[src/rtl/cmp_pkg.sv]
// Shared types and constants for the sequential chunked comparator.
package cmp_pkg;

    typedef enum logic [1:0] {
        ST_IDLE = 2'd0,
        ST_RUN  = 2'd1,
        ST_DONE = 2'd2
    } state_t;

    localparam logic MODE_UNSIGNED = 1'b0;
    localparam logic MODE_SIGNED   = 1'b1;

    // Index register width; a single-chunk build still needs one bit.
    function automatic int idx_width(input int n);
        return (n > 1) ? $clog2(n) : 1;
    endfunction

endpackage

[src/rtl/chunk_cmp.sv]
// Unsigned magnitude compare of one CHUNK-bit slice.
module chunk_cmp #(
    parameter int CHUNK = 2
) (
    input  logic [CHUNK-1:0] a,
    input  logic [CHUNK-1:0] b,
    output logic             lt,
    output logic             eq,
    output logic             gt
);

    assign lt = (a < b);
    assign eq = (a == b);
    assign gt = (a > b);

endmodule

[src/rtl/seq_comparator.sv]
// Multi-cycle comparator: walks the captured operands one slice per cycle,
// MSB slice first, and stops at the first slice that differs.
//
// state   | meaning
// --------+-----------------------------------------------------------
// IDLE    | waiting for en_in; operands and mode captured on start
// RUN     | comparing slice idx; leaves on first difference or last slice
// DONE    | one-cycle done_out pulse, results already on the outputs
module seq_comparator
    import cmp_pkg::*;
#(
    parameter int WIDTH = 8,
    parameter int CHUNK = 2
) (
    input  logic             clk_in,
    input  logic             rst_in,
    input  logic [WIDTH-1:0] a_in,
    input  logic [WIDTH-1:0] b_in,
    input  logic             en_in,
    input  logic             mode_in,
    output logic [WIDTH-1:0] y_out,
    output logic             carry,
    output logic             zero,
    output logic             busy_out,
    output logic             done_out
);

    localparam int NCHUNK = WIDTH / CHUNK;
    localparam int IDX_W  = idx_width(NCHUNK);
    localparam logic [WIDTH-1:0] MSB_MASK = WIDTH'(1) << (WIDTH - 1);

    generate
        if (WIDTH < 2) begin : g_bad_width
            $error("seq_comparator: WIDTH must be at least 2");
        end
        if (CHUNK < 1 || (WIDTH % CHUNK) != 0) begin : g_bad_chunk
            $error("seq_comparator: CHUNK must be positive and divide WIDTH");
        end
    endgenerate

    state_t             state_q, state_d;
    logic [IDX_W-1:0]   idx_q, idx_d;
    logic [WIDTH-1:0]   a_q, b_q;
    logic               mode_q;
    logic               capture, finish;

    logic [WIDTH-1:0]   a_op, b_op;
    logic [CHUNK-1:0]   a_sl, b_sl;
    logic               sl_lt, sl_eq, sl_gt;
    logic               last_slice;

    // Flipping the sign bit of both operands maps two's-complement order
    // onto unsigned order, so the slice compare stays unsigned.
    assign a_op = (mode_q == MODE_SIGNED) ? (a_q ^ MSB_MASK) : a_q;
    assign b_op = (mode_q == MODE_SIGNED) ? (b_q ^ MSB_MASK) : b_q;

    assign a_sl = CHUNK'(a_op >> (CHUNK * (NCHUNK - 1 - int'(idx_q))));
    assign b_sl = CHUNK'(b_op >> (CHUNK * (NCHUNK - 1 - int'(idx_q))));

    assign last_slice = (idx_q == IDX_W'(NCHUNK - 1));

    chunk_cmp #(.CHUNK(CHUNK)) u_chunk_cmp (
        .a  (a_sl),
        .b  (b_sl),
        .lt (sl_lt),
        .eq (sl_eq),
        .gt (sl_gt)
    );

    // Next-state, slice index and capture/finish strobes.
    always_comb begin
        state_d = state_q;
        idx_d   = idx_q;
        capture = 1'b0;
        finish  = 1'b0;
        case (state_q)
            ST_IDLE: begin
                if (en_in) begin
                    capture = 1'b1;
                    idx_d   = '0;
                    state_d = ST_RUN;
                end
            end
            ST_RUN: begin
                if (sl_lt || sl_gt || last_slice) begin
                    finish  = 1'b1;
                    state_d = ST_DONE;
                end else begin
                    idx_d = idx_q + 1'b1;
                end
            end
            ST_DONE: begin
                state_d = ST_IDLE;
            end
            default: begin
                state_d = ST_IDLE;
            end
        endcase
    end

    // State register with registered status flags derived from the next state.
    always_ff @(posedge clk_in) begin
        if (rst_in) begin
            state_q  <= ST_IDLE;
            idx_q    <= '0;
            busy_out <= 1'b0;
            done_out <= 1'b0;
        end else begin
            state_q  <= state_d;
            idx_q    <= idx_d;
            busy_out <= (state_d == ST_RUN);
            done_out <= (state_d == ST_DONE);
        end
    end

    // Operand and mode capture at start.
    always_ff @(posedge clk_in) begin
        if (rst_in) begin
            a_q    <= '0;
            b_q    <= '0;
            mode_q <= MODE_UNSIGNED;
        end else if (capture) begin
            a_q    <= a_in;
            b_q    <= b_in;
            mode_q <= mode_in;
        end
    end

    // Result registers, loaded on the edge that enters DONE and held after.
    // Reaching finish with an equal slice means every slice matched.
    always_ff @(posedge clk_in) begin
        if (rst_in) begin
            y_out <= '0;
            carry <= 1'b0;
            zero  <= 1'b0;
        end else if (finish) begin
            y_out <= sl_lt ? b_q : a_q;
            carry <= sl_lt;
            zero  <= sl_eq;
        end
    end

endmodule
[config.mk]
export PLATFORM = ihp-sg13g2
export DESIGN_NAME = seq_comparator
export DESIGN_NICKNAME = d
export VERILOG_FILES = /design/src/rtl/cmp_pkg.sv /design/src/rtl/chunk_cmp.sv /design/src/rtl/seq_comparator.sv
export SDC_FILE = /design/constraint.sdc
export NUM_CORES = 1
export LEC_CHECK = 0
export ABC_AREA = 1
export BUFFER_PORTS_ARGS = -buffer_cell sg13g2_buf_4
export CAP_MARGIN = 20
export CORE_MARGIN = 25
export CORE_UTILIZATION = 59
export CTS_BUF_LIST = sg13g2_buf_8 sg13g2_buf_16
export CTS_CLUSTER_DIAMETER = 60
export DETAILED_ROUTE_END_ITERATION = 8
export GPL_TIMING_DRIVEN = 0
export PLACE_DENSITY = 0.93
export SYNTH_ARGS = -nofsm -noshare
export SYNTH_HDL_FRONTEND = slang
export SYNTH_HIERARCHICAL = 1
export SYNTH_SLANG_ARGS = --single-unit
[constraint.sdc]
create_clock -name clk_in -period 3.5 [get_ports clk_in]
set_input_delay 0.7 -clock clk_in [delete_from_list [all_inputs] [get_ports clk_in]]
set_output_delay 0.7 -clock clk_in [all_outputs]
set_load 0.02 [all_outputs]
[ihp-sg13g2_excerpts/config.mk]
# Some lines of ihp-sg13g2/config.mk
# The design's config.mk overrides what is set with ?=.
export DONT_USE_CELLS += \
sg13g2_lgcp_1 \
sg13g2_sighold \
sg13g2_slgcp_1 \
sg13g2_dfrbp_2
export IO_PLACER_V ?= Metal2
export IO_PLACER_H ?= Metal3
export CORE_MARGIN ?= 17.5
export PLACE_DENSITY ?= 0.65
export MIN_ROUTING_LAYER    ?= Metal2
export MAX_ROUTING_LAYER    ?= Metal5
[ihp-sg13g2_excerpts/tech.lef]
# Some lines of ihp-sg13g2/lef/sg13g2_tech.lef
LAYER Metal2
  TYPE ROUTING ;
  DIRECTION VERTICAL ;
  PITCH 0.48 ;
  WIDTH 0.20 ;
END Metal2
LAYER Metal3
  TYPE ROUTING ;
  DIRECTION HORIZONTAL ;
  PITCH 0.42 ;
  WIDTH 0.20 ;
END Metal3
LAYER Metal4
  TYPE ROUTING ;
  DIRECTION VERTICAL ;
  PITCH 0.48 ;
  WIDTH 0.20 ;
END Metal4
LAYER Metal5
  TYPE ROUTING ;
  DIRECTION HORIZONTAL ;
  PITCH 0.42 ;
  WIDTH 0.20 ;
END Metal5
# Some lines of ihp-sg13g2/lef/sg13g2_stdcell.lef
SITE CoreSite
  CLASS CORE ;
  SIZE 0.48 BY 3.78 ;
END CoreSite
[ihp-sg13g2_excerpts/setRC.tcl]
# Some lines of ihp-sg13g2/setRC.tcl
# Resistance in kohm and capacitance in pF, per um of wire. Final timing uses extracted values instead.
set_layer_rc -layer Metal2 -resistance 2.53519E-03 -capacitance 1.69121E-04
set_layer_rc -layer Metal3 -resistance 1.54329E-03 -capacitance 1.82832E-04
set_layer_rc -layer Metal4 -resistance 6.31424E-04 -capacitance 1.66454E-04
set_layer_rc -layer Metal5 -resistance 6.84051E-04 -capacitance 8.57431E-05
set_wire_rc -signal -resistance 2.07259E-03 -capacitance 1.73072E-04
set_wire_rc -clock -resistance 2.48603E-03 -capacitance 1.44812E-04
[ihp-sg13g2_excerpts/cells.lib]
/* An excerpt, not the whole library; the values are those that the flow read. It holds, for a
   selection of cell families, the type with the most instances after synthesis of the first run. It
   also covers part of the worst setup path after synthesis of the first run. Delay tables are given
   for some arcs of that path, cut to the rows and columns near its slews and loads. Where several
   tables fit an arc's edges, the slowest sets its delay; tables that set no delay on this path are
   left out. Other cells, attributes and tables are omitted. */
/* ihp-sg13g2/lib/sg13g2_stdcell_typ_1p20V_25C.lib */
library (sg13g2_stdcell_typ_1p20V_25C) {
  delay_model : table_lookup;
  capacitive_load_unit (1,pf);
  leakage_power_unit : "1pW";
  time_unit : "1ns";
  voltage_unit : "1V";
  input_threshold_pct_fall : 50;
  input_threshold_pct_rise : 50;
  nom_temperature : 25;
  nom_voltage : 1.2;
  output_threshold_pct_fall : 50;
  output_threshold_pct_rise : 50;
  slew_lower_threshold_pct_fall : 20;
  slew_lower_threshold_pct_rise : 20;
  slew_upper_threshold_pct_fall : 80;
  slew_upper_threshold_pct_rise : 80;
  operating_conditions (sg13g2_stdcell_typ_1p20V_25C) {
    process : 1;
    temperature : 25;
    voltage : 1.2;
  }
  lu_table_template (TIMING_DELAY_7x7ds1) {
    variable_1 : input_net_transition;
    variable_2 : total_output_net_capacitance;
  }
  cell (sg13g2_a21oi_1) {
    area : 9.072;
    cell_leakage_power : 114.477;
    pin (Y) {
      direction : "output";
      function : "!((A1*A2)+B1)";
    }
    pin (A1) {
      direction : "input";
      capacitance : 0.00301392;
    }
    pin (A2) {
      direction : "input";
      capacitance : 0.00304949;
    }
    pin (B1) {
      direction : "input";
      capacitance : 0.00287829;
    }
  }
  cell (sg13g2_a21oi_2) {
    area : 14.5152;
    pin (Y) {
      direction : "output";
      function : "!((A1*A2)+B1)";
      timing () {
        related_pin : "B1";
        timing_sense : negative_unate;
        timing_type : combinational;
        when : "(A1 * !A2)";
        cell_fall (TIMING_DELAY_7x7ds1) {
          index_1 ("0.0186, 0.0966, 0.174");
          index_2 ("0.001, 0.0468");
          values ( \
            "0.0200406, 0.0739098", \
            "0.0394624, 0.119988", \
            "0.0497939, 0.154382" \
          );
        }
      }
    }
    pin (A1) {
      direction : "input";
      capacitance : 0.00581304;
    }
    pin (A2) {
      direction : "input";
      capacitance : 0.00608028;
    }
    pin (B1) {
      direction : "input";
      capacitance : 0.00564011;
    }
  }
  cell (sg13g2_buf_8) {
    area : 23.5872;
    pin (X) {
      direction : "output";
      function : "A";
      timing () {
        related_pin : "A";
        timing_sense : positive_unate;
        timing_type : combinational;
        cell_rise (TIMING_DELAY_7x7ds1) {
          index_1 ("0.0966, 0.174");
          index_2 ("0.001, 0.1872");
          values ( \
            "0.0936785, 0.167695", \
            "0.118276, 0.194256" \
          );
        }
        cell_fall (TIMING_DELAY_7x7ds1) {
          index_1 ("0.0186, 0.0966, 0.174");
          index_2 ("0.001, 0.1872");
          values ( \
            "0.0630408, 0.128584", \
            "0.100198, 0.166951", \
            "0.124937, 0.193854" \
          );
        }
      }
    }
    pin (A) {
      direction : "input";
      capacitance : 0.00856578;
    }
  }
  cell (sg13g2_dfrbpq_1) {
    area : 48.9888;
    cell_leakage_power : 510.516;
    pin (Q) {
      direction : "output";
      function : "IQ";
      timing () {
        related_pin : "CLK";
        timing_sense : non_unate;
        timing_type : rising_edge;
        cell_rise (TIMING_DELAY_7x7ds1) {
          index_1 ("0.0186, 0.0966, 0.174");
          index_2 ("0.001, 0.0234, 0.039, 0.0648");
          values ( \
            "0.156312, 0.221556, 0.264872, 0.336742", \
            "0.193883, 0.259702, 0.303134, 0.374646", \
            "0.219552, 0.28525, 0.328671, 0.400172" \
          );
        }
      }
    }
    pin (CLK) {
      direction : "input";
      capacitance : 0.00276968;
    }
    pin (D) {
      direction : "input";
      capacitance : 0.00141962;
    }
    pin (RESET_B) {
      direction : "input";
      capacitance : 0.00508666;
    }
    ff (IQ,IQN) {
      clear : "RESET_B'";
      clocked_on : "CLK";
      next_state : "D";
    }
  }
  cell (sg13g2_inv_1) {
    area : 5.4432;
    cell_leakage_power : 63.0032;
    pin (Y) {
      direction : "output";
      function : "!(A)";
    }
    pin (A) {
      direction : "input";
      capacitance : 0.00286745;
    }
  }
  cell (sg13g2_inv_2) {
    area : 7.2576;
    pin (Y) {
      direction : "output";
      function : "!(A)";
      timing () {
        related_pin : "A";
        timing_sense : negative_unate;
        timing_type : combinational;
        cell_rise (TIMING_DELAY_7x7ds1) {
          index_1 ("0.0966, 0.174, 0.3294");
          index_2 ("0.001, 0.0468");
          values ( \
            "0.0336635, 0.126716", \
            "0.0413265, 0.160105", \
            "0.0504743, 0.212087" \
          );
        }
      }
    }
    pin (A) {
      direction : "input";
      capacitance : 0.00567488;
    }
  }
  cell (sg13g2_nand2_2) {
    area : 10.8864;
    pin (Y) {
      direction : "output";
      function : "!(A*B)";
      timing () {
        related_pin : "A";
        timing_sense : negative_unate;
        timing_type : combinational;
        cell_fall (TIMING_DELAY_7x7ds1) {
          index_1 ("0.0186, 0.0966");
          index_2 ("0.001, 0.0468");
          values ( \
            "0.027759, 0.128487", \
            "0.0486642, 0.169885" \
          );
        }
      }
    }
    pin (A) {
      direction : "input";
      capacitance : 0.00559162;
    }
    pin (B) {
      direction : "input";
      capacitance : 0.00571313;
    }
  }
  cell (sg13g2_nor2_1) {
    area : 7.2576;
    cell_leakage_power : 82.9235;
    pin (Y) {
      direction : "output";
      function : "!(A+B)";
    }
    pin (A) {
      direction : "input";
      capacitance : 0.00304068;
    }
    pin (B) {
      direction : "input";
      capacitance : 0.00291906;
    }
  }
  cell (sg13g2_nor2_2) {
    area : 10.8864;
    pin (Y) {
      direction : "output";
      function : "!(A+B)";
      timing () {
        related_pin : "A";
        timing_sense : negative_unate;
        timing_type : combinational;
        cell_fall (TIMING_DELAY_7x7ds1) {
          index_1 ("0.0186, 0.0966");
          index_2 ("0.001, 0.0234");
          values ( \
            "0.0236448, 0.0508169", \
            "0.0488899, 0.091966" \
          );
        }
      }
    }
    pin (A) {
      direction : "input";
      capacitance : 0.00580332;
    }
    pin (B) {
      direction : "input";
      capacitance : 0.00560432;
    }
  }
  cell (sg13g2_o21ai_1) {
    area : 9.072;
    cell_leakage_power : 126.64;
    pin (Y) {
      direction : "output";
      function : "!((A1+A2)*B1)";
    }
    pin (A1) {
      direction : "input";
      capacitance : 0.00337155;
    }
    pin (A2) {
      direction : "input";
      capacitance : 0.0033406;
    }
    pin (B1) {
      direction : "input";
      capacitance : 0.00320963;
    }
  }
}
# --- The excerpt's cells in the synthesized netlist of the first run ---
synth_cell_usage:
  columns: ["cell_type", "n", "total_area_um2"]
  rows:
  - ["a21oi_1", 43, 390.1]
  - ["dfrbpq_1", 31, 1518.7]
  - ["inv_1", 24, 130.6]
  - ["o21ai_1", 22, 199.6]
  - ["nor2_1", 18, 130.6]
  - ["nor2_2", 11, 119.8]
  - ["buf_8", 4, 94.3]
  - ["nand2_2", 4, 43.5]
  - ["inv_2", 2, 14.5]
  - ["a21oi_2", 1, 14.5]
  - ["other types (13)", 32, 313.8]
  - ["total", 192, 2970.1]

# --- Slew, load and delay along the worst setup path after synthesis of the first run ---
# Ideal clock, no wire load.
synth_launch:
  path_type: "register -> register"
  launch_clock_arrival_ns: 0.0000
synth_arcs:
  columns: ["cell_type", "arc", "edges", "input_transition_ns", "load_cap_pF", "cell_delay_ns", "out_arrival_ns"]
  rows:
  - ["dfrbpq_1", "CLK -> Q", "rise -> rise", 0.0000, 0.0307, 0.2327, 0.2327]
  - ["nor2_1", "A -> Y", "rise -> fall", 0.1323, 0.0119, 0.0980, 0.3307]
  - ["nand2_1", "A -> Y", "fall -> rise", 0.0682, 0.0031, 0.0434, 0.3741]
  - ["nand3_1", "C -> Y", "rise -> fall", 0.0332, 0.0112, 0.1238, 0.4980]
  - ["inv_2", "A -> Y", "fall -> rise", 0.1204, 0.0087, 0.0530, 0.5509]
  - ["nand2_1", "A -> Y", "rise -> fall", 0.0428, 0.0058, 0.0587, 0.6096]
  - ["a21oi_1", "A2 -> Y", "fall -> rise", 0.0512, 0.0087, 0.1127, 0.7223]
  - ["buf_8", "A -> X", "rise -> rise", 0.1003, 0.0307, 0.1067, 0.8289]
  - ["nor2_2", "A -> Y", "rise -> fall", 0.0323, 0.0084, 0.0380, 0.8669]
  - ["nand2_2", "A -> Y", "fall -> rise", 0.0314, 0.0057, 0.0307, 0.8976]
  - ["nand2_2", "A -> Y", "rise -> fall", 0.0336, 0.0168, 0.0680, 0.9656]
  - ["buf_8", "A -> X", "fall -> fall", 0.0656, 0.0498, 0.1028, 1.0684]
  - ["nor2_2", "B -> Y", "fall -> rise", 0.0354, 0.0058, 0.0507, 1.1190]
  - ["a21oi_2", "B1 -> Y", "rise -> fall", 0.0454, 0.0028, 0.0293, 1.1483]
  - ["nor2_1", "B -> Y", "fall -> rise", 0.0450, 0.0014, 0.0457, 1.1940]
synth_path_end:
  arrival_time_ns: 1.1940
  t_required_ns: 3.3778
  slack_ns: 2.1838

==> impl_metrics.env, run 1 <==
export IMPL_run_status="finished, final reports clean"
export IMPL_synth_sequential_area_ratio=0.511
export IMPL_number_of_antenna_violations_at_the_first_check_in_global_routing=0
export IMPL_final_setup_skew_ns=0.00199
export IMPL_post_route_cells_drive_above_1_share=0.248
export IMPL_top_signal_layer_used="Metal4"
export IMPL_ios=32
export IMPL_ys_types=23
export IMPL_n_antenna_cell=0
export IMPL_ff_to_ff_start="idx_q[0]"
export IMPL_cts_hold_buffers_added=0
export IMPL_tritoncts_clock_tree="built"
export IMPL_worstSetupPathType="register to register"
export IMPL_cellLeakagePower_nw=81.6
export IMPL_post_synth_cell_area_avg_um2=15.5
export IMPL_required_ns=3.53
export IMPL_drt_total_wl_um=6080
export IMPL_finish_instance_area_mm2=0.00394
export IMPL_mappedNetlistArea_mm2=0.00297
export IMPL_grt_ovfl_total=0
export IMPL_dr_first_iter_drc_count=130
export IMPL_grt_pass1_vias=1557
export IMPL_grt_pass1_wl_um=9840
export IMPL_final_period_minus_worst_setup_slack_ns=2.02
export IMPL_average_wire_length_per_cell_after_detail_routing_um=22.2
export IMPL_synth_seq_cells=31
export IMPL_post_dp_hpwl_um=4880
export IMPL_worstSetupEndpointType="register"
export IMPL_grt_max_degree=9
export IMPL_num_vias=1489
export IMPL_timing_hold_worst_class="register to register"
export IMPL_clk_root_buffer_cell="buf_8"
export IMPL_metal4_length_um=447
export IMPL_layout_area_overhead_pct=32.5
export IMPL_design_die_area_mm2=0.0146
export IMPL_core_region_area_mm2=0.00477
export IMPL_worst_max_slew_pin_slew_ns=0.213
export IMPL_cts_repair_resized=0
export IMPL_routability_cong=0.496
export IMPL_nets=295
export IMPL_cts_buffers=9
export IMPL_die_y_um=121
export IMPL_placedInstanceArea_mm2=0.00372
export IMPL_max_cap_viols=0
export IMPL_drt_pass1_iterations=4
export IMPL_max_slew_margin_rel=0.915
export IMPL_fmax_ghz=0.496
export IMPL_maxSlewViolCount=0
export IMPL_drv_fanout=0
export IMPL_timing_final_setup_violations=0
export IMPL_ant_nets=0
export IMPL_cts_post_setup_buffers_inserted=0
export IMPL_path_max_fanout=8
export IMPL_critPathLaunchType="register"
export IMPL_yosys_warning_count=4
export IMPL_cts_clk_slew_worst_paths_ns=0.02
export IMPL_fp_row_count=18
export IMPL_nWellTaps=0
export IMPL_numPortBuffers=31
export IMPL_critPathLaunch="idx_q[0]"
export IMPL_grt_total_usage=0.0631
export IMPL_fp_dieW_um=121
export IMPL_detailed_routing_wirelength_on_metal2_um=3310
export IMPL_detail_route_vias_per_cell=5.43
export IMPL_finalCritPeriodShare=0.576
export IMPL_cts_max_level=3
export IMPL_metal3_wirelength_from_detailed_routing_um=2320
export IMPL_floorplan_initialDensity=0.623
export IMPL_power_per_cell_area_mw_per_mm2=379
export IMPL_hold_path_startpoint="zero"
export IMPL_clockBufferDepth=2
export IMPL_clock_latency_at_the_later_pin_of_the_worst_skew_pair_ns=0.16
export IMPL_timing_critical_path_arrival_ns=2.05
export IMPL_worst_ir_drop_vdd_mv=3.49
export IMPL_grt_setup_unrepaired="no"
export IMPL_synthesized_instance_count=192
export IMPL_report_final_hold_viol_count=0
export IMPL_drc=0
export IMPL_clkSinkCount=31
export IMPL_finalSetupTns_ns=0
critical path, cell delays in order, from the launching register on:
cell and delay [ns]:
dfrbpq_1 0.28, nor2_1 0.13, nand2_1 0.06, nand3_1 0.16
inv_2 0.07, nand2_1 0.09, a21oi_1 0.14, buf_8 0.10
buf_1 0.17, buf_4 0.16, buf_1 0.18, a21oi_1 0.16
nor2_2 0.08, a21oi_1 0.04, nor2_1 0.07
path summary, 6_finish.rpt:
path | end | slack (ns) | cells past startpoint
worst max-delay path | y_out[3] | 1.48 | 14
worst min-delay path | zero | 0.29 | 2
worst max register to register | y_out[3] | 1.48 | 14
worst min register to register | zero | 0.29 | 2
logic make-up after synthesis:
logic type             after synthesis  share of synthesized area
AO/OA/AOI/OAI                       68                      0.211
XOR/XNOR                             3                     0.0147
buffers and inverters               36                      0.106
flip-flops                          31                      0.511
other                                1                    0.00244
AND/OR/NAND/NOR                     53                      0.155
final cells by class:
cell class	instances	area [um^2]
Clock inverter	1	5.44
Sequential cell	31	1520
Fill cell	192	833
Tie cell	31	225
Inverter	26	145
Clock buffer	9	212
Buffer	10	169
Timing Repair Buffer	42	530
Multi-Input combinational cell	124	1130
cell usage after synthesis, drive strengths merged:
master	number	area share
nor2b	1	0.0043
and2	1	0.0031
o21ai	22	0.067
dfrbpq	31	0.51
nand2	16	0.044
nor2	29	0.084
buf	10	0.057
a22oi	2	0.0073
xnor2	1	0.0049
inv	26	0.049
tiehi	1	0.0024
xor2	2	0.0098
nand3b	1	0.0043
nand3	3	0.0092
nand2b	2	0.0061
a21oi	44	0.14
registers in the layout, summed over array words and instances, names as in the netlist:
name	cells
a_q	8
mode_q	1
zero	1
y_out	8
b_q	8
busy_out	1
carry	1
idx_q	2
done_out	1
per-stage QoR:
stage                      util  instances  power [mW]  setup WS [ns]  hold WS, ns
after floorplan               -        222        1.03           2.18        0.276
after global routing      0.825        274        1.58           1.29        0.298
after detailed placement  0.780        264        1.20           1.55        0.282
after CTS                 0.825        274        1.49           1.50        0.289
final                     0.825        274        1.49           1.48        0.286
after global placement    0.763        253        1.15           2.04        0.280
power breakdown:
part,switching (mW),internal (mW)
Sequential,0.0378,0.590
Combinational,0.329,0.248
Clock,0.0961,0.189
Total,0.463,1.03
per-layer routing:
metal,vias up,track usage
Metal1,783,-
Metal2,643,0.174
Metal3,63,0.0849
Metal4,0,0.00526
Metal5,-,0
cells in the final DEF (no fill, tap or decap), types with 2 or more instances in the layout:
| cell | netlist | routed |
|---|---|---|
| a21oi_1 | 43 | 43 |
| tiehi | 1 | 31 |
| nor2_2 | 11 | 11 |
| inv_2 | 2 | 2 |
| nand3_1 | 3 | 3 |
| nand2_1 | 12 | 12 |
| o21ai_1 | 22 | 22 |
| a22oi_1 | 2 | 2 |
| buf_4 | 4 | 35 |
| xor2_1 | 2 | 2 |
| buf_1 | 1 | 12 |
| buf_8 | 4 | 13 |
| dfrbpq_1 | 31 | 31 |
| nor2_1 | 18 | 18 |
| nand2b_1 | 2 | 2 |
| nand2_2 | 4 | 4 |
| inv_1 | 24 | 25 |
No activity file was read; power rests on OpenSTA's default activity.
==> run 2, diff against run 1 <==
ABC_AREA = 0   (was 1)
CORE_UTILIZATION = 50   (was 59)
PLACE_DENSITY = 0.84   (was 0.93)
clock period = 1.69 ns   (was 3.5 ns; I/O delays follow)
==> run 2 against run 1 <==
Register-to-register slack worse by 1.4 ns. Highest routed layer unchanged. Clock power up 110%. Combinational power down 30%. Global-route usage down 0.58 points. Via count up 2.6%. Largest cell class unchanged.
==> impl_metrics.env, run 2 <==
export IMPL_path_max_fanout=8
export IMPL_max_cap_viols=0
export IMPL_final_setup_skew_ns=0.00350
export IMPL_synth_sequential_area_ratio=0.484
export IMPL_drc=0
export IMPL_drv_fanout=0
export IMPL_layout_cells_non_filler=269
export IMPL_floorplan_initialDensity=0.527
export IMPL_required_ns=1.74
export IMPL_nets=290
export IMPL_run_status="finished, final reports clean"
export IMPL_clkSinkCount=31
export IMPL_global_route_usage_metal4=0.000285
export IMPL_critPathLaunchType="register"
export IMPL_average_wire_length_per_cell_after_detail_routing_um=24.2
export IMPL_worst_max_slew_pin_slew_ns=0.190
export IMPL_primary_flip_flop_cell_chosen_by_synthesis_mapping="dfrbpq_1"
export IMPL_worst_ir_drop_vdd_mv=2.80
export IMPL_clk_root_buffer_cell="buf_8"
export IMPL_die_y_um=129
export IMPL_clock_latency_at_the_later_pin_of_the_worst_skew_pair_ns=0.17
export IMPL_final_total_pwr_mw=2.09
export IMPL_post_dp_hpwl_um=5090
export IMPL_cts_clk_slew_worst_paths_ns=0.03
export IMPL_worstSetupPathType="register to register"
export IMPL_synthesized_instance_count=182
export IMPL_finalSetupTns_ns=0
export IMPL_timing_hold_worst_class="register to register"
export IMPL_n_antenna_cell=0
export IMPL_detail_route_vias_per_cell=5.68
export IMPL_maxSlewViolCount=0
export IMPL_layout_common_cells="buf_4 (34), tiehi (31), dfrbpq_1 (30)"
export IMPL_synth_area_top_cells="dfrbpq_1 (48%), a21oi_1 (8.4%), mux2_1 (5.8%), o21ai_1 (5.5%), nand3_1 (5.2%)"
export IMPL_report_final_hold_viol_count=0
export IMPL_routability_cong=0.464
export IMPL_synth_most_common_cell="dfrbpq_1"
export IMPL_grt_pass1_wl_um=10100
export IMPL_grt_total_usage=0.0573
export IMPL_drt_total_wl_um=6510
export IMPL_fp_row_count=20
export IMPL_grt_ovfl_total=0
export IMPL_ios=32
export IMPL_numPortBuffers=30
export IMPL_number_of_antenna_violations_at_the_first_check_in_global_routing=0
export IMPL_tritoncts_clock_tree="built"
export IMPL_clockBufferDepth=2
export IMPL_post_route_cells_drive_above_1_share=0.227
export IMPL_layout_area_overhead_pct=32.9
export IMPL_yosys_warning_count=4
export IMPL_power_per_cell_area_mw_per_mm2=502
export IMPL_synth_top_cells_by_count="dfrbpq_1 (31), a21oi_1 (29), o21ai_1 (19), nand3_1 (18)"
export IMPL_global_route_peak_usage_layer="Metal2"
export IMPL_timing_critical_path_arrival_ns=1.65
export IMPL_final_period_minus_worst_setup_slack_ns=1.60
export IMPL_cellLeakagePower_nw=139
export IMPL_mostFrequentLayoutCell="buf_4"
export IMPL_final_fill_count=294
export IMPL_grt_pass1_vias=1619
export IMPL_dr_first_iter_drc_count=89
export IMPL_max_slew_margin_rel=0.924
export IMPL_ys_types=26
export IMPL_cts_buffers=9
export IMPL_timing_final_setup_violations=0
export IMPL_grtUsagemetal3=0.0866
export IMPL_layout_top_registers="a_q: 8 flops, b_q: 8 flops, y_out: 8 flops"
export IMPL_mappedNetlistArea_mm2=0.00314
export IMPL_nWellTaps=0
export IMPL_finalCritPeriodShare=0.947
export IMPL_finalCoreUtilization=0.700
export IMPL_num_vias=1528
export IMPL_grt_max_degree=9
export IMPL_cts_max_level=3
export IMPL_synth_seq_cells=31
export IMPL_fp_dieW_um=129
export IMPL_metal2_usage=0.150
export IMPL_design_die_area_mm2=0.0167
export IMPL_worstSetupEndpointType="register"
export IMPL_synth_top_area_frac=0.484
export IMPL_drt_pass1_iterations=4
export IMPL_core_region_area_mm2=0.00595
export IMPL_ant_nets=0
export IMPL_fmax_ghz=0.625
export IMPL_post_synth_cell_area_avg_um2=17.2
export IMPL_grt_setup_unrepaired="no"
export IMPL_dpl_cell_count=255
export IMPL_synth_top_cell_by_area="dfrbpq_1"
run 2: critical path: stages (launching register included):
cell and delay, ns:
dfrbpq_1 0.19, buf_8 0.09, mux4_1 0.24, nor2b_2 0.08, nor2_1 0.05, o21ai_1 0.13
buf_8 0.11, buf_4 0.10, nor2_2 0.04, a21o_1 0.13, buf_8 0.08, buf_4 0.11
mux2_1 0.14
run 2: cells by family (layout without fill, tap and decap cells):
kind of cell,count (synthesis),in the layout,share of synthesized area
flip-flops,31,31,0.484
buffers and inverters,19,76,0.0642
other,1,31,0.00231
AO/OA/AOI/OAI,50,50,0.148
XOR/XNOR,3,3,0.0139
multiplexers,14,14,0.106
AND/OR/NAND/NOR,64,64,0.181
run 2: routing by layer:
metal / routed length [um] / vias up
Metal2: 3580 / 672
Metal1: - / 805
Metal3: 2690 / 51
Metal5: 0 / -
Metal4: 241 / 0
run 2: worst paths after layout:
path / from / to / slack, ns / cells after the start
min: carry / carry / 0.33 / 2
max: idx_q[0] / y_out[7] / 0.09 / 12
max reg2reg: idx_q[0] / y_out[7] / 0.09 / 12
min reg2reg: carry / carry / 0.33 / 2
run 2: metrics by stage:
| stage | area [um^2] | worst slack [ns] | hold slack, ns |
|---|---|---|---|
| after CTS | 4120 | 0.0275 | 0.329 |
| after global placement | 3790 | 0.174 | 0.294 |
| after global routing | 4170 | 0.00512 | 0.335 |
| after floorplan | 3350 | 0.279 | 0.293 |
| after detailed placement | 3880 | -0.241 | 0.322 |
| final | 4170 | 0.0894 | 0.327 |
run 2: area by class of cell:
class / count / area (um^2) / share of cell area
flip-flops and latches: 31 / 1520 / 0.365
multi-input cells: 131 / 1420 / 0.341
repair buffers: 47 / 581 / 0.139
tie cells: 31 / 225 / 0.0540
clock buffers: 9 / 212 / 0.0510
plain buffers: 16 / 185 / 0.0444
inverters: 3 / 18.1 / 0.00436
clock inverters: 1 / 5.44 / 0.00131
run 2: timing repair:
action	in CTS	in global routing
setup buffers	1	3
pin swaps	0	2
endpoints found under the setup margin	8	7
gates resized for setup	6	4
hold buffers	0	0
run 2: where the power goes:
| group | internal (mW) | total, mW | switching [mW] |
|---|---|---|---|
| Sequential | 1.06 | 1.09 | 0.0291 |
| Combinational | 0.215 | 0.404 | 0.189 |
| Clock | 0.391 | 0.594 | 0.203 |
==> run 3, diff against run 2 <==
--- a/config.mk
+++ b/config.mk
@@ -9,5 +9,4 @@
 export BUFFER_PORTS_ARGS = -buffer_cell sg13g2_buf_4
 export CAP_MARGIN = 20
-export CORE_MARGIN = 25
 export CORE_UTILIZATION = 50
 export CTS_BUF_LIST = sg13g2_buf_8 sg13g2_buf_16
@@ -16,4 +15,5 @@
 export GPL_TIMING_DRIVEN = 0
 export PLACE_DENSITY = 0.84
+export SETUP_SLACK_MARGIN = 0.2
 export SYNTH_ARGS = -nofsm -noshare
 export SYNTH_HDL_FRONTEND = slang
==> constraint.sdc (replaced) <==
create_clock -name clk_in -period 1.69 [get_ports clk_in]
set_input_delay 0.338 -clock clk_in [delete_from_list [all_inputs] [get_ports clk_in]]
set_output_delay 0.338 -clock clk_in [all_outputs]
set_load 0.05 [all_outputs]
==> run 3 against run 2 <==
Total power up 4.0%. Clock skew grew 0.0019 ns. Non-clock buffer count grew 5. Critical endpoint is now y_out[3]. Worst setup slack improved by 0.095 ns.
==> impl_metrics.env, run 3 (same netlist as run 2, synthesis figures left out) <==
export IMPL_worstSetupEndpointType="register"
export IMPL_ios=32
export IMPL_grt_total_usage=0.0714
export IMPL_finalCritPeriodShare=0.891
export IMPL_number_of_antenna_violations_at_the_first_check_in_global_routing=0
export IMPL_floorplan_initialDensity=0.527
export IMPL_clock_latency_at_the_later_pin_of_the_worst_skew_pair_ns=0.17
export IMPL_critPathLaunchType="register"
export IMPL_mostFrequentLayoutCell="buf_4"
export IMPL_detail_route_vias_per_cell=5.66
export IMPL_worst_max_slew_pin_slew_ns=0.168
export IMPL_clkSinkCount=31
export IMPL_drc=0
export IMPL_layout_common_cells="buf_4 (32), tiehi (31), dfrbpq_1 (30)"
export IMPL_r2r_worst_path_cells=12
export IMPL_core_region_area_mm2=0.00595
export IMPL_final_fill_count=276
export IMPL_average_wire_length_per_cell_after_detail_routing_um=23.1
export IMPL_grt_setup_unrepaired="yes"
export IMPL_run_status="finished, final reports clean"
export IMPL_cellLeakagePower_nw=135
export IMPL_whs_ns=0.326
export IMPL_dr_first_iter_drc_count=106
export IMPL_timing_hold_worst_class="register to register"
export IMPL_post_route_cells_drive_above_1_share=0.241
export IMPL_finish_instance_area_mm2=0.00430
export IMPL_multi_input_area_mm2=0.00144
export IMPL_grt_pass1_wl_um=9870
export IMPL_grt_pass1_vias=1601
export IMPL_worst_ir_drop_vdd_mv=7.94
export IMPL_num_vias=1551
export IMPL_cts_buffers=9
export IMPL_required_ns=1.74
export IMPL_fp_row_count=20
export IMPL_cts_clk_slew_worst_paths_ns=0.03
export IMPL_timing_critical_path_arrival_ns=1.55
export IMPL_drt_pass1_iterations=4
export IMPL_timing_final_setup_violations=0
export IMPL_ff_latch_area_mm2=0.00152
export IMPL_tritoncts_clock_tree="built"
export IMPL_routability_cong=0.475
export IMPL_min_setup_slack_post_route_ns=0.185
export IMPL_grt_max_degree=9
export IMPL_report_final_hold_viol_count=0
export IMPL_power_per_cell_area_mw_per_mm2=506
export IMPL_nWellTaps=0
export IMPL_drv_fanout=0
export IMPL_cts_max_level=3
export IMPL_layout_area_overhead_pct=37.2
export IMPL_placedInstanceArea_mm2=0.00388
export IMPL_n_antenna_cell=0
export IMPL_drt_total_wl_um=6320
export IMPL_fmax_ghz=0.664
export IMPL_preCtsSetupSlack_ns=-0.239
export IMPL_timing_hold_worst_path_depth=2
export IMPL_clk_root_buffer_cell="buf_8"
export IMPL_grt_ovfl_total=0
export IMPL_path_max_fanout=8
export IMPL_die_y_um=114
export IMPL_maxSlewViolCount=0
export IMPL_nets=295
export IMPL_fp_dieW_um=114
export IMPL_final_setup_skew_ns=0.00537
export IMPL_max_slew_margin_rel=0.933
export IMPL_post_dp_hpwl_um=4590
export IMPL_final_period_minus_worst_setup_slack_ns=1.51
export IMPL_numPortBuffers=30
export IMPL_design_die_area_mm2=0.0130
export IMPL_layout_top_registers="a_q: 8 flops, b_q: 8 flops, y_out: 8 flops"
export IMPL_ant_nets=0
export IMPL_max_cap_viols=0
export IMPL_clockBufferDepth=2
export IMPL_worstSetupPathType="register to register"
[run 3: cell count changes in the layout (fill, tap and decap cells not counted), moves of 2 or more]
cell	before	now
buf_1	19	23
buf_16	0	2
buf_4	34	32
nand2_1	10	8
nand2_2	1	3
[run 3: power by group]
group | switching (mW) | internal (mW) | total [mW]
logic | 0.227 | 0.259 | 0.486
registers | 0.0287 | 1.06 | 1.09
clock network | 0.205 | 0.391 | 0.597
total | 0.461 | 1.71 | 2.17
[run 3: critical path, stage by stage, from the launching register on]
cell and delay [ns]:
dfrbpq_1 0.18, buf_8 0.08, mux4_1 0.23, nor2b_2 0.10
nor2_2 0.05, o21ai_1 0.12, buf_8 0.11, buf_16 0.07
nor2_2 0.03, a21o_1 0.13, buf_8 0.09, buf_16 0.08
mux2_1 0.12
[run 3: worst paths after layout]
path	start	endpoint	slack [ns]
min reg2reg	b_q[1]	b_q[1]	0.33
min	b_q[1]	b_q[1]	0.33
max	idx_q[0]	y_out[3]	0.18
max reg2reg	idx_q[0]	y_out[3]	0.18
[run 3: layout make-up]
type | instances | area share
Tie cell | 31 | 0.0523
Multi-Input combinational cell | 131 | 0.334
Buffer | 16 | 0.0430
Clock inverter | 1 | 0.00127
Inverter | 3 | 0.00506
Sequential cell | 31 | 0.354
Clock buffer | 9 | 0.0494
Timing Repair Buffer | 52 | 0.162
[run 3: per-layer routing]
layer,global-route usage,routed length [um]
Metal2,0.184,3370
Metal3,0.109,2570
Metal4,0.00185,384
Metal5,0,0
[run 3: per-stage QoR]
| stage | std cells | setup TNS, ns | util | total power, mW |
|---|---|---|---|---|
| 6_report | 274 | 0 | 0.723 | 2.17 |
| 3_5_place_dp | 255 | -1.77 | 0.652 | 1.49 |
| 3_3_place_gp | 242 | 0 | 0.637 | 1.46 |
| 5_1_grt | 274 | 0 | 0.723 | 2.26 |
| 4_1_cts | 273 | 0 | 0.717 | 2.16 |
| 2_1_floorplan | 212 | 0 | - | 1.37 |
[run 3: what timing repair did]
action / CTS / global route
pin swaps: 3 / 4
setup buffers: 8 / 1
hold buffers: 0 / 0
gates resized for setup: 16 / 5
setup endpoints to repair: 14 / 13
